The PDK used here is ASAP7 with modified .lib files: the timing, capacitance and power values were changed, while the .lef, .gds and wire RC files are unchanged. All results below are for the modified .lib, and differ from what the original PDK gives.

### src/rtl/alu_seq_ctrl.sv
// Multi-byte operation sequencer for the 8-bit cpuA ALU: feeds one byte per cycle
// LSB first, chains carry through the ALU flag register and assembles the word result.
module alu_seq_ctrl #(
    parameter int unsigned NBYTES = 4
) (
    input  logic                  clk,
    input  logic                  rst_n,
    input  logic                  start,
    input  logic [1:0]            op,
    input  logic [8*NBYTES-1:0]   opa,
    input  logic [8*NBYTES-1:0]   opb,
    output logic                  busy,
    output logic                  done,
    output logic [8*NBYTES-1:0]   result,
    output logic                  zero,
    output logic [7:0]            alu_a,
    output logic [7:0]            alu_b,
    output logic [2:0]            alu_cs,
    output logic                  alu_flagwrite,
    input  logic [7:0]            alu_s
);

    localparam int unsigned W  = 8 * NBYTES;
    localparam int unsigned IW = $clog2(NBYTES);

    typedef enum logic [1:0] {
        IDLE = 2'd0,
        RUN  = 2'd1,
        DONE = 2'd2
    } state_t;

    state_t          state, state_nxt;
    logic [IW-1:0]   idx, idx_nxt, idx_inc;
    logic [1:0]      op_l;
    logic [W-1:0]    opa_l, opb_l, shadow, merged;
    logic            accept, last;
    logic            busy_nxt, done_nxt, fw_nxt;
    logic [7:0]      a_nxt, b_nxt;
    logic [2:0]      cs_nxt;

    // Byte 0 never uses the with-carry ops so a stale ALU flag cannot leak in.
    function automatic logic [2:0] cs_of(input logic [1:0] o, input logic first);
        case (o)
            2'b00:   cs_of = 3'b000;
            2'b01:   cs_of = 3'b001;
            2'b10:   cs_of = first ? 3'b010 : 3'b110;
            default: cs_of = first ? 3'b011 : 3'b101;
        endcase
    endfunction

    always_ff @(posedge clk or negedge rst_n) begin
        if (!rst_n) begin
            state <= IDLE;
            idx   <= '0;
        end else begin
            state <= state_nxt;
            idx   <= idx_nxt;
        end
    end

    // Next state plus the next values of the registered ALU-side outputs.
    always_comb begin
        state_nxt = state;
        idx_nxt   = idx;
        idx_inc   = idx + IW'(1);
        accept    = 1'b0;
        last      = 1'b0;
        busy_nxt  = 1'b0;
        done_nxt  = 1'b0;
        a_nxt     = 8'h00;
        b_nxt     = 8'h00;
        cs_nxt    = 3'b000;
        fw_nxt    = 1'b0;
        case (state)
            IDLE: begin
                if (start) begin
                    accept    = 1'b1;
                    state_nxt = RUN;
                    idx_nxt   = '0;
                    busy_nxt  = 1'b1;
                    a_nxt     = opa[7:0];
                    b_nxt     = opb[7:0];
                    cs_nxt    = cs_of(op, 1'b1);
                    fw_nxt    = op[1];
                end
            end
            RUN: begin
                busy_nxt = 1'b1;
                if (idx == IW'(NBYTES - 1)) begin
                    last      = 1'b1;
                    state_nxt = DONE;
                    done_nxt  = 1'b1;
                end else begin
                    idx_nxt = idx_inc;
                    a_nxt   = 8'(opa_l >> {idx_inc, 3'b000});
                    b_nxt   = 8'(opb_l >> {idx_inc, 3'b000});
                    cs_nxt  = cs_of(op_l, 1'b0);
                    fw_nxt  = op_l[1];
                end
            end
            DONE:    state_nxt = IDLE;
            default: state_nxt = IDLE;
        endcase
    end

    // Shadow with the byte currently on the ALU merged in.
    always_comb begin
        merged = shadow;
        merged[{idx, 3'b000} +: 8] = alu_s;
    end

    always_ff @(posedge clk or negedge rst_n) begin
        if (!rst_n) begin
            op_l          <= 2'b00;
            opa_l         <= '0;
            opb_l         <= '0;
            shadow        <= '0;
            result        <= '0;
            zero          <= 1'b0;
            busy          <= 1'b0;
            done          <= 1'b0;
            alu_a         <= 8'h00;
            alu_b         <= 8'h00;
            alu_cs        <= 3'b000;
            alu_flagwrite <= 1'b0;
        end else begin
            busy          <= busy_nxt;
            done          <= done_nxt;
            alu_a         <= a_nxt;
            alu_b         <= b_nxt;
            alu_cs        <= cs_nxt;
            alu_flagwrite <= fw_nxt;
            if (accept) begin
                op_l  <= op;
                opa_l <= opa;
                opb_l <= opb;
            end
            if (state == RUN) begin
                shadow[{idx, 3'b000} +: 8] <= alu_s;
            end
            if (last) begin
                result <= merged;
                zero   <= (merged == '0);
            end
        end
    end

endmodule

### config.mk
export PLATFORM = asap7
export DESIGN_NAME = alu_seq_ctrl
export DESIGN_NICKNAME = d
export VERILOG_FILES = /design/src/rtl/alu_seq_ctrl.sv
export SDC_FILE = /design/constraint.sdc
export NUM_CORES = 1
export LEC_CHECK = 0
export BC_NLDM_LIB_FILES = /design/modified/asap7sc7p5t_AO_RVT_FF_nldm_211120.lib /design/modified/asap7sc7p5t_INVBUF_RVT_FF_nldm_220122.lib /design/modified/asap7sc7p5t_OA_RVT_FF_nldm_211120.lib /design/modified/asap7sc7p5t_SIMPLE_RVT_FF_nldm_211120.lib /design/modified/asap7sc7p5t_SEQ_RVT_FF_nldm_220123.lib
export BUFFER_PORTS_ARGS = -buffer_cell BUFx2_ASAP7_75t_R
export CAP_MARGIN = 10
export CORE_MARGIN = 1
export CORE_UTILIZATION = 32
export CORNER = BC
export DETAILED_ROUTE_END_ITERATION = 8
export PLACE_DENSITY = 0.49
export SETUP_SLACK_MARGIN = 10.0
export SYNTH_ARGS = -nofsm -noshare
export SYNTH_HDL_FRONTEND = slang
export SYNTH_SLANG_ARGS = --single-unit
### constraint.sdc
# times in ps, capacitances in fF
create_clock -name clk -period 320 [get_ports clk]
set_clock_uncertainty 15 [all_clocks]
set_input_delay 32 -clock clk [delete_from_list [all_inputs] [get_ports clk]]
set_output_delay 32 -clock clk [all_outputs]
set_load 10 [all_outputs]
### asap7_excerpts/config.mk
# Some lines of asap7/config.mk
# A value set with ?= is a default, which the design's own settings replace.
export DONT_USE_CELLS          = *x1p*_ASAP7* *xp*_ASAP7*
export DONT_USE_CELLS          += SDF* ICG*
export PLACE_DENSITY ?= 0.60
export MIN_ROUTING_LAYER       ?= M2
export MIN_CLK_ROUTING_LAYER   ?= M4
export MAX_ROUTING_LAYER       ?= M7
### asap7_excerpts/tech.lef
# Some lines of asap7/lef/asap7_tech_1x_201209.lef
LAYER M1
  TYPE ROUTING ;
  DIRECTION VERTICAL ;
  PITCH 0.036 ;
  WIDTH 0.018 ;
END M1
LAYER M2
  TYPE ROUTING ;
  DIRECTION HORIZONTAL ;
  WIDTH 0.018 ;
  PITCH 0.045 0.036 ;
END M2
LAYER M3
  TYPE ROUTING ;
  DIRECTION VERTICAL ;
  PITCH 0.036 ;
  WIDTH 0.018 ;
END M3
LAYER M4
  TYPE ROUTING ;
  DIRECTION HORIZONTAL ;
  PITCH 0.048 ;
  WIDTH 0.024 ;
END M4
LAYER M5
  TYPE ROUTING ;
  DIRECTION VERTICAL ;
  PITCH 0.048 ;
  WIDTH 0.024 ;
END M5
LAYER M6
  TYPE ROUTING ;
  DIRECTION HORIZONTAL ;
  PITCH 0.064 ;
  WIDTH 0.032 ;
END M6
LAYER M7
  TYPE ROUTING ;
  DIRECTION VERTICAL ;
  PITCH 0.064 ;
  WIDTH 0.032 ;
  TYPE ROUTING ;
  DIRECTION VERTICAL ;
END M7
# Some lines of asap7/lef/asap7sc7p5t_28_R_1x_220121a.lef
SITE asap7sc7p5t
  CLASS CORE ;
  SIZE 0.054 BY 0.270 ;
END asap7sc7p5t
### asap7_excerpts/setRC.tcl
# Some lines of asap7/setRC.tcl
# kohm/um and fF/um, for estimates until the routed wires are extracted.
set_layer_rc -layer M2 -resistance 4.62311E-02 -capacitance 1.84542E-01
set_layer_rc -layer M3 -resistance 3.63251E-02 -capacitance 1.53955E-01
set_layer_rc -layer M4 -resistance 2.03083E-02 -capacitance 1.89434E-01
set_layer_rc -layer M5 -resistance 1.93005E-02 -capacitance 1.71593E-01
set_layer_rc -layer M6 -resistance 1.18619E-02 -capacitance 1.76146E-01
set_layer_rc -layer M7 -resistance 1.25311E-02 -capacitance 1.47030E-01
set_wire_rc -signal -resistance 3.23151E-02 -capacitance 1.73323E-01
set_wire_rc -clock -resistance 5.13971E-02 -capacitance 1.44549E-01
### asap7_excerpts/modified/cells.lib
/* modified .lib: these are not the original PDK's values */
/* An excerpt, not the whole library; the values are the modified ones that the flow read. It holds,
   for a selection of cell families, the type with the most total area after synthesis of the first
   run. Some cells of the worst setup path after synthesis of the first run are included. Some of
   that path's arcs have their delay table, with only the index points near the path's slews and
   loads. Where several tables fit an arc's edges, the slowest sets its delay; tables that set no
   delay on this path are left out. The other tables are samples, cut to their first index points.
   All files have the units and conditions of the first. Other cells, attributes and tables are
   omitted. */
/* /design/modified/asap7sc7p5t_AO_RVT_FF_nldm_211120.lib (modified) */
library (asap7sc7p5t_AO_RVT_FF_nldm_211120) {
  delay_model : table_lookup;
  capacitive_load_unit (1,ff);
  leakage_power_unit : "1pW";
  time_unit : "1ps";
  voltage_unit : "1V";
  nom_voltage : 0.77;
  lu_table_template (delay_template_7x7_x1) {
    variable_1 : input_net_transition;
    variable_2 : total_output_net_capacitance;
  }
  power_lut_template (power_template_7x7_x1) {
    variable_1 : input_transition_time;
    variable_2 : total_output_net_capacitance;
  }
  cell (AO21x1_ASAP7_75t_R) {
    area : 0.08748;
    leakage_power () {
      value : 56.5904;
    }
    pin (Y) {
      direction : output;
      function : "(A1 * A2) + (B)";
      max_capacitance : 46.08;
      timing () {
        related_pin : "A1";
        timing_sense : positive_unate;
        timing_type : combinational;
        cell_rise (delay_template_7x7_x1) {
          index_1 ("5, 10");
          index_2 ("0.72, 1.44");
          values ( \
            "10.0905, 11.952", \
            "10.809, 12.6735" \
          );
        }
      }
      internal_power () {
        related_pin : "B";
        when : "(!A1 * !A2)";
        rise_power (power_template_7x7_x1) {
          index_1 ("5, 10");
          index_2 ("0.72, 1.44");
          values ( \
            "0.118335, 0.123902", \
            "0.112653, 0.117234" \
          );
        }
      }
    }
    pin (A1) {
      direction : input;
      capacitance : 0.595208;
    }
    pin (A2) {
      direction : input;
      capacitance : 0.608806;
    }
    pin (B) {
      direction : input;
      capacitance : 0.609084;
    }
  }
}
/* /design/modified/asap7sc7p5t_INVBUF_RVT_FF_nldm_220122.lib (modified) */
library (asap7sc7p5t_INVBUF_RVT_FF_nldm_211120) {
  lu_table_template (delay_template_7x7_x1) {
    variable_1 : input_net_transition;
    variable_2 : total_output_net_capacitance;
  }
  cell (BUFx2_ASAP7_75t_R) {
    area : 0.0729;
    leakage_power () {
      value : 67.8433;
    }
    pin (Y) {
      direction : output;
      function : "A";
      max_capacitance : 92.16;
      timing () {
        related_pin : "A";
        timing_sense : positive_unate;
        timing_type : combinational;
        cell_fall (delay_template_7x7_x1) {
          index_1 ("20, 40");
          index_2 ("5.76, 11.52");
          values ( \
            "14.7427, 18.9503", \
            "17.8007, 22.0635" \
          );
        }
      }
    }
    pin (A) {
      direction : input;
      capacitance : 0.542419;
    }
  }
  cell (INVx1_ASAP7_75t_R) {
    area : 0.04374;
    leakage_power () {
      value : 33.2685;
    }
    pin (Y) {
      direction : output;
      function : "!A";
      max_capacitance : 46.08;
      timing () {
        related_pin : "A";
        timing_sense : negative_unate;
        timing_type : combinational;
        cell_rise (delay_template_7x7_x1) {
          index_1 ("20, 40, 80");
          index_2 ("2.88, 5.76");
          values ( \
            "12.8594, 18.9423", \
            "17.1526, 24.4869", \
            "23.0888, 32.9626" \
          );
        }
      }
    }
    pin (A) {
      direction : input;
      capacitance : 0.704227;
    }
  }
}
/* /design/modified/asap7sc7p5t_OA_RVT_FF_nldm_211120.lib (modified) */
library (asap7sc7p5t_OA_RVT_FF_nldm_211120) {
  lu_table_template (delay_template_7x7_x1) {
    variable_1 : input_net_transition;
    variable_2 : total_output_net_capacitance;
  }
  cell (OA21x2_ASAP7_75t_R) {
    area : 0.10206;
    leakage_power () {
      value : 67.484;
    }
    pin (Y) {
      direction : output;
      function : "(A1 * B) + (A2 * B)";
      max_capacitance : 92.16;
      timing () {
        related_pin : "B";
        timing_sense : positive_unate;
        timing_type : combinational;
        when : "(A1 * !A2)";
        cell_rise (delay_template_7x7_x1) {
          index_1 ("5, 10");
          index_2 ("1.44, 2.88, 5.76");
          values ( \
            "8.27251, 9.57347, 11.8066", \
            "8.74074, 10.0409, 12.2742" \
          );
        }
      }
    }
    pin (A1) {
      direction : input;
      capacitance : 0.618357;
    }
    pin (A2) {
      direction : input;
      capacitance : 0.64849;
    }
    pin (B) {
      direction : input;
      capacitance : 0.636321;
    }
  }
}
/* /design/modified/asap7sc7p5t_SIMPLE_RVT_FF_nldm_211120.lib (modified) */
library (asap7sc7p5t_SIMPLE_RVT_FF_nldm_250407) {
  lu_table_template (delay_template_7x7) {
    variable_1 : input_net_transition;
    variable_2 : total_output_net_capacitance;
  }
  power_lut_template (power_template_7x7) {
    variable_1 : input_transition_time;
    variable_2 : total_output_net_capacitance;
  }
  cell (AND2x2_ASAP7_75t_R) {
    area : 0.08748;
    cell_leakage_power : 93.2173;
    leakage_power () {
      value : 93.2173;
    }
    pin (Y) {
      direction : output;
      function : "(A * B)";
      max_capacitance : 92.16;
      timing () {
        related_pin : "A";
        timing_sense : positive_unate;
        timing_type : combinational;
        cell_rise (delay_template_7x7) {
          index_1 ("10, 20, 40");
          index_2 ("1.44, 2.88, 5.76");
          values ( \
            "10.1649, 11.795, 14.6058", \
            "11.3, 12.9387, 15.7579", \
            "12.9325, 14.6036, 17.4728" \
          );
        }
      }
    }
    pin (A) {
      direction : input;
      capacitance : 0.531595;
    }
    pin (B) {
      direction : input;
      capacitance : 0.54239;
    }
  }
  cell (NAND2x1_ASAP7_75t_R) {
    area : 0.08748;
    cell_leakage_power : 48.195;
    leakage_power () {
      value : 48.195;
    }
    pin (Y) {
      direction : output;
      function : "(!A) + (!B)";
      max_capacitance : 46.08;
      timing () {
        related_pin : "B";
        timing_sense : negative_unate;
        timing_type : combinational;
        cell_rise (delay_template_7x7) {
          index_1 ("10, 20");
          index_2 ("0.72, 1.44, 2.88");
          values ( \
            "6.00898, 7.63562, 10.6955", \
            "7.73557, 9.8868, 13.2939" \
          );
        }
        cell_fall (delay_template_7x7) {
          index_1 ("5, 10, 20");
          index_2 ("2.88, 5.76");
          values ( \
            "7.36643, 11.8588", \
            "8.52113, 13.0245", \
            "10.6443, 15.381" \
          );
        }
      }
      internal_power () {
        related_pin : "B";
        rise_power (power_template_7x7) {
          index_1 ("5, 10");
          index_2 ("0.72, 1.44");
          values ( \
            "0.170935, 0.186887", \
            "0.155903, 0.169743" \
          );
        }
      }
    }
    pin (A) {
      direction : input;
      capacitance : 0.863184;
    }
    pin (B) {
      direction : input;
      capacitance : 0.86444;
    }
  }
  cell (NOR2x1_ASAP7_75t_R) {
    area : 0.08748;
    cell_leakage_power : 34.8634;
    leakage_power () {
      value : 34.8634;
    }
    pin (Y) {
      direction : output;
      function : "(!A * !B)";
      max_capacitance : 46.08;
      timing () {
        related_pin : "A";
        timing_sense : negative_unate;
        timing_type : combinational;
        cell_rise (delay_template_7x7) {
          index_1 ("5, 10, 20");
          index_2 ("0.72, 1.44, 2.88");
          values ( \
            "3.98137, 5.08985, 7.25789", \
            "4.69651, 5.84037, 8.01925", \
            "5.61784, 6.98163, 9.40273" \
          );
        }
      }
    }
    pin (A) {
      direction : input;
      capacitance : 0.871552;
    }
    pin (B) {
      direction : input;
      capacitance : 0.883352;
    }
  }
  cell (OR2x6_ASAP7_75t_R) {
    area : 0.17496;
    cell_leakage_power : 170.046;
    leakage_power () {
      value : 170.046;
    }
    pin (Y) {
      direction : output;
      function : "(A) + (B)";
      max_capacitance : 184.32;
      timing () {
        related_pin : "A";
        timing_sense : positive_unate;
        timing_type : combinational;
        cell_rise (delay_template_7x7) {
          index_1 ("5, 10");
          index_2 ("2.88, 5.76, 11.52");
          values ( \
            "10.6152, 11.9701, 14.2458", \
            "11.729, 13.0808, 15.3591" \
          );
        }
      }
    }
    pin (A) {
      direction : input;
      capacitance : 1.24652;
    }
    pin (B) {
      direction : input;
      capacitance : 1.2412;
    }
  }
  cell (TIEHIx1_ASAP7_75t_R) {
    area : 0.04374;
    cell_leakage_power : 0.657283;
    leakage_power () {
      value : 0.657283;
    }
    pin (H) {
      direction : output;
      function : "1";
    }
  }
}
/* /design/modified/asap7sc7p5t_SEQ_RVT_FF_nldm_220123.lib (modified) */
library (asap7sc7p5t_SEQ_RVT_FF_nldm_220123) {
  lu_table_template (delay_template_7x7) {
    variable_1 : input_net_transition;
    variable_2 : total_output_net_capacitance;
  }
  power_lut_template (passive_power_template_7x1) {
    variable_1 : input_transition_time;
  }
  cell (DFFASRHQNx1_ASAP7_75t_R) {
    area : 0.37908;
    leakage_power () {
      value : 112.496;
    }
    pin (QN) {
      direction : output;
      function : "IQN";
      max_capacitance : 46.08;
      timing () {
        related_pin : "CLK";
        timing_sense : non_unate;
        timing_type : rising_edge;
        cell_fall (delay_template_7x7) {
          index_1 ("5, 10");
          index_2 ("2.88, 5.76");
          values ( \
            "38.808, 46.8036", \
            "40.0844, 48.0777" \
          );
        }
      }
    }
    pin (CLK) {
      direction : input;
      capacitance : 0.392459;
      internal_power () {
        when : "(!D * !RESETN * !SETN * !QN)";
        rise_power (passive_power_template_7x1) {
          index_1 ("5, 10");
          values ( \
            "0.24084, 0.237355" \
          );
        }
      }
    }
    pin (D) {
      direction : input;
      capacitance : 0.486275;
    }
    pin (RESETN) {
      direction : input;
      capacitance : 0.626269;
    }
    pin (SETN) {
      direction : input;
      capacitance : 0.908279;
    }
    ff (IQN,IQNN) {
      clear : "!SETN";
      clocked_on : "CLK";
      next_state : "!D";
      preset : "!RESETN";
    }
  }
}
Results with the modified .lib:
; After elaboration in Yosys (flattened, before gate mapping)
; Cells that the tools add are included.
[classes]
eq_ne = 9
muxes = 26
n_reduce_logical = 7
addsub = 2
shift = 4
[op_table]
columns = op, n
row1 = 32-bit by 5-bit right shift with 8-bit output, 2
row2 = 32-bit bitwise mux, 1
row3 = 32-bit zero test, 1
row4 = 8-bit 2-to-1 mux, 4
row5 = 8-bit one-hot mux with 2 select lines, 2
row6 = "8-bit by 7-bit variable shift with 32-bit output, first input constant", 1
row7 = 8-bit by 7-bit variable part select with 32-bit output, 1
row8 = 2-bit 2-to-1 mux, 5
row9 = 3-bit one-hot mux with 3 select lines, 1
row10 = 2-bit one-hot mux with 2 select lines, 2
row11 = 5-bit negation with 7-bit output, 1
row12 = "2-bit by 1-bit == test with 1-bit output, second input constant", 3
row13 = "2-bit == test, second input constant", 3
row14 = 2-bit zero test, 3
row15 = 1-bit 2-to-1 mux, 6
row16 = "2-bit != test, second input constant", 3
row17 = 2-bit one-hot mux with 3 select lines, 1
row18 = 3-bit one-hot mux with 2 select lines, 1
row19 = 1-bit one-hot mux with 2 select lines, 2
row20 = 3-bit 2-to-1 mux, 1
row21 = 3-bit AND reduction, 1
row22 = "2-bit by 1-bit adder with 2-bit output, second input constant", 1
row23 = 2-bit AND reduction, 1
row24 = 2-bit nonzero test, 1
[totals]
output_inout_bits = 55
elab_cells = 62
reg_bits = 157

; Longest topological paths before layout
; Gate-level depths: netlist of the first run.
[logic_depth]
word_depth = 4
ltp_mapped = 8

; Least setup slack after synthesis of the first run
; OpenSTA, ideal clock, no wires.
[synth_path]
kind = reg2reg
from = register idx[1]
to = register shadow[22]
path_buffers = 1
arrival_ps = 114.1
setup_slack_ps = 179.0
setup_ps = 11.9
stages_incl_launch_ff = 7
t_required_ps = 293.1
path_cell_list = DFFASRHQNx1 INVx1 AND2x2 NAND2x1 BUFx2 NAND2x1 OA21x2
[synth_between]
elab_chain_cells = 3
word_cells_on_any_way = 4
[synth_lines]
columns = item, line
row1 = start: declaration, 33  ; logic [IW-1:0] idx, idx_nxt, idx_inc;
row2 = start signal: assignment, 57  ; idx <= idx_nxt;
row3 = 5-bit negation with 7-bit output *, 139  ; shadow[{idx, 3'b000} +: 8] <= alu_s;
row4 = 8-bit by 7-bit variable part select with 32-bit output or 8-bit by 7-bit variable shift with 32-bit output (tied branches), 139
row5 = 32-bit bitwise mux *, 139
row6 = end signal: indexed assignment, 139
row7 = end: declaration, 35  ; logic [W-1:0] opa_l, opb_l, shadow, merged;
; Every way passes the cells marked *; elsewhere a longest branch is shown, timed or not.
; A chain may end at the register's enable or synchronous reset.

; Final worst setup path of the first run
[layout_path]
from = register state[1]
to = register result[22]
[layout_between]
elab_chain_cells = 2
[layout_lines]
columns = item, line
row1 = start: declaration, 32  ; state_t state, state_nxt;
row2 = start signal: assignment, 56  ; state <= state_nxt;
row3 = 2-bit by 1-bit == test with 1-bit output, 74  ; case (state)
row4 = 1-bit 2-to-1 mux, 74
row5 = end signal: assignment, 142  ; result <= merged;
row6 = end: declaration, 14  ; output logic [8*NBYTES-1:0] result,
; No other way between the ends.

; Use of the excerpt's cells after synthesis of the first run
[synth_cell_usage]
columns = lib_cell, n, area_um2
row1 = DFFASRHQNx1, 134, 50.797
row2 = AO21x1, 85, 7.436
row3 = NAND2x1, 61, 5.336
row4 = OA21x2, 48, 4.899
row5 = INVx1, 95, 4.155
row6 = NOR2x1, 40, 3.499
row7 = AND2x2, 33, 2.887
row8 = BUFx2, 25, 1.822
row9 = OR2x6, 1, 0.175
row10 = TIEHIx1, 1, 0.044
row11 = other types (20), 86, 9.433
row12 = all cells, 609, 90.483

; Slew, load and delay along the worst setup path after synthesis of the first run
; OpenSTA, ideal clock, no wires.
[synth_launch]
kind = reg2reg
launch_clock_arrival_ps = 0.0
[synth_path_arcs]
columns = lib_cell, pins, edge_in_out, input_slew_ps, output_load_fF, arc_delay_ps
row1 = DFFASRHQNx1, CLK to QN, rise to fall, 0.0, 4.62, 42.4
row2 = INVx1, A to Y, fall to rise, 29.1, 3.24, 15.7
row3 = AND2x2, A to Y, rise to rise, 20.5, 3.35, 13.4
row4 = NAND2x1, B to Y, rise to fall, 9.2, 5.73, 12.8
row5 = BUFx2, A to Y, fall to fall, 21.7, 6.92, 15.9
row6 = NAND2x1, B to Y, fall to rise, 12.4, 0.64, 6.2
row7 = OA21x2, B to Y, rise to rise, 9.4, 0.49, 7.8
[synth_capture]
arrival_ps = 114.1
t_required_ps = 293.1
setup_slack_ps = 179.0

Results with the modified .lib:
==> metrics.cfg, run 1 <==
[timing]
timing.final.crit_share=0.654
period_minus_slack_ps=209
fmax_mhz=4780
hold_viol=0
fin_tns_setup_ps=0
slew_headroom=0.554
drv_slew=0
setup_violations=0
holdWs_ps=2.41
rsz0062_at_grt=false
worst_pin_slew_ps=143

[cts]
cts_tree=done
path_clk_slew_ps=8
cts_max_level=4
post-cts-setup-buffer-count=0
post_cts_resized=0
clkLatencyLatePin_ps=36
clockBufferDepth=2
cts.sinks=134
numCtsBuffers=17
cts_root_buffer=BUFx4

[floorplan]
io_pins=132
die_y_um=18.8
row_count=61
die-area_um2=354
die_w_um=18.8
start_util=0.328
core-area_um2=276

[drt]
route.detailed.drc=0
vias=6848
viasPerCell=6.09
wl_per_cell_um=1.89
drtIter0Drc=173
routed_wl_um=2130
wirelength_m2_um=840
antenna_left=0
route.m4.wl_um=156
m3_length_um=1060
dr.pass1.iters=4
top_layer=M5

[synth]
synthCells=609
synth_area_leaders=DFFASRHQNx1 (56%), AO21x1 (8.2%), NAND2x1 (5.9%)
synth_comb_area_leader=compound AO/OA/AOI/OAI gates
ys_seq_elements=134
yosys.area.top_type=DFFASRHQNx1
synth_cell_type_count=30
avgSynthCellArea_um2=0.149
synthSimpleGateAreaFrac=0.165
yosysSeqAreaShare=0.561
synth_compound_area_frac=0.192
yosys.area_share.adder=0
netlist.area_leader.share=0.561
syn_area_um2=90.5
yosysWarnings=1
synth_xor_area_frac=0

[min_path]
worst_hold_path_type=input port to register

[final_layout]
final_common_cell=BUFx2
area_delta_synth_final_pct=33.9
multi_input_area_um2=32.2
fin_cells=1125
layout-drive-gt1-share=0.402
diodes=0
mostFrequentLayoutCells=BUFx2 (260), DFFASRHQNx1 (134), TIEHIx1 (134), INVx1 (96), AO21x1 (85)
regArea_um2=50.8
fin_nets=1067
post-route-util=0.439
fillers=1443

[placement]
hpwlAfterDp_um=1460
port_buffers=131
placed_cells_incl_taps=964
place.gp.congestion=0.574

[grt]
grt_max_degree=68
grt_pass1_vias=6597
grt_pass1_wl_um=3370
grt_overflow=0
grt_util_all_layers=0.0741

[power]
power_leakage_nw=40.2
p_per_area_nw_per_um2=26400
ir_drop_mv=6.45

[critical_path]
worstPathMaxFanout=48
crit_path_cell_trace=BUFx3, AND2x4, NAND2x1, INVx1, BUFx3, NAND2x1, OA21x2
cpPeakStageDelay_ps=44
critPathCaptureType=register
critPathKind=register to register
cp.arrival_ps=216
worstSetupStartpointType=register
cp.required_ps=327
rrSetupSlack_ps=111
critical-path-slowest-cell=DFFASRHQNx1

[flow_run]
cap_violations=0

[status]
status=finished clean

[worst max-delay path, delay by kind of cell (launching register included)]
family                 cells  cell delay (ps)
flip-flops                 1               44
AO/OA/AOI/OAI              1                9
buffers and inverters      3               40
AND/OR/NAND/NOR            3               58
[final cells by class]
type	instances	area share
multi-input cells	339	0.266
clock inverters	12	0.00746
inverters	97	0.0356
clock buffers	20	0.0314
well taps	122	0.0294
repair buffers	267	0.162
flip-flops and latches	134	0.419
tie cells	134	0.0484
[per-stage QoR]
stage / cell area, um2 / setup slack (ps) / power, mW
after floorplan: 96.3 / 179 / 2.39
after global placement: 107 / 126 / 2.61
after detailed placement: 107 / 126 / 2.62
after CTS: 121 / 122 / 3.22
after global routing: 121 / 100 / 3.33
final: 121 / 111 / 3.20
[path summary, 6_finish.rpt]
check                           start          to  cells past startpoint
max reg2reg                  state[1]  result[22]                      7
max in group asynchronous       rst_n   opa_l[11]                      3
min reg2reg                result[29]  result[29]                      1
max                          state[1]  result[22]                      7
min                           opb[15]   opb_l[15]                      4
min in group asynchronous       rst_n  result[11]                      2
[per-layer routing]
metal	GRT usage	vias to the layer above
M7	0	-
M6	0	0
M5	0.0220	0
M4	0.0239	75
M3	0.151	390
M2	0.166	3776
M1	-	2607
[timing repair]
action | in CTS | in global routing
endpoints found under the hold margin | 100 | 3
hold buffers | 126 | 3
endpoints found under the setup margin | 0 | 0
[cell usage after synthesis]
library cell    n
OA211x2        17
AO32x1         19
AND2x4          1
NOR2x1         40
INVx1          95
NAND2x1        61
AO22x1          1
AOI211x1        1
AO31x2          1
NAND3x1         1
OR3x1           1
INVx3           1
AND5x1          6
BUFx4f          1
OA22x2          1
INVx4           1
AND4x1          3
BUFx3          10
AND2x2         33
OR2x2           1
BUFx6f          2
AO21x1         85
OR4x1           1
DFFASRHQNx1   134
AND3x1         16
TIEHIx1         1
OR2x6           1
OA21x2         48
AOI21x1         1
BUFx2          25
[cells by family (layout without fill, tap and decap cells)]
| group | after synthesis | in the layout |
|---|---|---|
| AO/OA/AOI/OAI | 174 | 174 |
| buffers and inverters | 135 | 396 |
| flip-flops | 134 | 134 |
| other | 1 | 134 |
| AND/OR/NAND/NOR | 165 | 165 |
[registers in the layout, indices dropped and copies added, names as in the netlist]
name and cells:
result 32, shadow 25, opa_l 24, opb_l 24
alu_a 8, alu_b 8, alu_cs 3, idx 2
op_l 2, state 2, alu_flagwrite 1, busy 1
done 1, zero 1
[power breakdown]
group          internal [mW]  switching (mW)
clock                  0.317           0.242
combinational          0.695            1.00
sequential             0.774           0.169
total                   1.79            1.41
Power figures use the tool's default switching activity.
==> run 2, diff against run 1 <==
clock period = 210 ps   (was 320 ps; I/O delays follow)
Results with the modified .lib:
==> metrics.cfg, run 2 (synthesized netlist as in run 1, its figures left out) <==
[grt]
grt_overflow=0
grt_pass1_vias=7018
grt_max_degree=62
grt_util_all_layers=0.0770
grt_pass1_wl_um=3510

[final_layout]
reg_top3=result (32), shadow (25)
layout-drive-gt1-share=0.478
regMostFlops=result
final_area_um2=132
fillers=1476
regArea_um2=50.8
fin_nets=1220
mostFrequentLayoutCells=BUFx2 (408), DFFASRHQNx1 (134), TIEHIx1 (134), INVx1 (100), AO21x1 (85)
final_common_cell=BUFx2
largest_reg_flops=32
area_delta_synth_final_pct=46.1
multi_input_area_um2=32.2
diodes=0

[drt]
routed_wl_um=2290
m3_length_um=1140
viasPerCell=5.90
dr.pass1.iters=2
vias=7543
drtIter0Drc=154
wirelength_m2_um=890
antenna_left=0
wl_per_cell_um=1.79
route.detailed.drc=0
route.m4.wl_um=183

[power]
p_per_area_nw_per_um2=38900
total_power_mw=5.14
power_leakage_nw=45.7
ir_drop_mv=9.92

[cts]
cts_max_level=4
post_cts_resized=0
post-cts-setup-buffer-count=0
clockBufferDepth=2
numCtsBuffers=17
cts_root_buffer=BUFx4
path_clk_slew_ps=6
clkLatencyLatePin_ps=37
cts_tree=done
cts.sinks=134

[floorplan]
row_count=61
die_y_um=18.8
core-area_um2=276
start_util=0.328
io_pins=132
die-area_um2=354
die_w_um=18.8

[flow_run]
cap_violations=0

[timing]
rsz0062_at_grt=false
setup_ws_ps=29.9
period_minus_slack_ps=180
timing.final.crit_share=0.858
fin_tns_setup_ps=0
holdWs_ps=0.241
slew_headroom=0.750
setup_violations=0
drv_slew=0
fmax_mhz=5550
hold_viol=0
worst_pin_slew_ps=80.1

[status]
status=finished clean

[min_path]
worst_hold_path_type=input port to register

[critical_path]
path_delay_family=simple AND/OR/NAND/NOR gates
critical-path-slowest-cell=DFFASRHQNx1
cp.required_ps=218
critPathCaptureType=register
worst-path-buf-inv=3
cp.arrival_ps=188
crit_top_cell=NAND2x1
critPathKind=register to register
cpPeakStageDelay_ps=38
worstSetupStartpointType=register
crit_path_cell_trace=BUFx3, INVx1, AND2x2, NAND2x1, NAND2x1, OA21x2, BUFx2
worstPathMaxFanout=25

[placement]
place.gp.congestion=0.544
port_buffers=131
hpwlAfterDp_um=1490
placed_area_um2=108
preCtsSetupSlack_ps=39.4

[run 2: cell count changes in the layout (fill, tap and decap cells not counted), sizes merged]
cell / before / now
INV: 109 / 108
BUF: 287 / 441
[run 2: cell type report]
class / instances / area share
sequential: 134 / 0.384
multi-input combinational: 339 / 0.244
timing repair buffer: 420 / 0.235
tie: 134 / 0.0443
inverter: 97 / 0.0326
clock buffer: 21 / 0.0282
tap: 122 / 0.0269
clock inverter: 11 / 0.00452
[run 2: metrics by stage]
stage	util	std cells
finish	0.480	1278
global route	0.480	1278
CTS	0.460	1206
detailed placement	0.391	972
global placement	0.391	972
floorplan	-	742
[run 2: tightest hold or removal path, stage by stage]
cell	delay, ps
BUFx2	6
BUFx2	7
BUFx2	7
AO21x1	11
BUFx2	7
[run 2: final timing paths]
path                       startpoint  slack (ps)  depth (start not counted)          to
setup / recovery               idx[1]          30                          7  shadow[17]
hold reg to reg            result[29]          17                          1  result[29]
hold / removal                opa[27]         0.2                          5   opa_l[27]
setup reg to reg               idx[1]          30                          7  shadow[17]
min in group asynchronous       rst_n         0.8                          5  result[25]
max in group asynchronous       rst_n         149                          5    state[0]
[run 2: routing by layer]
metal	up-vias	track usage	part of all wire
M1	2913	-	-
M2	4135	0.173	0.39
M3	417	0.157	0.50
M4	78	0.0254	0.080
M5	0	0.0216	0.031
M6	0	0	0
M7	-	0	0
[run 2: where the power goes]
group          switching, mW  internal [mW]  leakage [nW]
Sequential             0.261           1.18          9.19
Clock                  0.334          0.461          3.02
Combinational           1.61           1.29          33.5
Total                   2.21           2.94          45.7
[run 2: what timing repair did]
item                       in CTS  in global routing
hold endpoints to repair      142                 55
setup endpoints to repair       0                  0
hold buffers                  202                 72
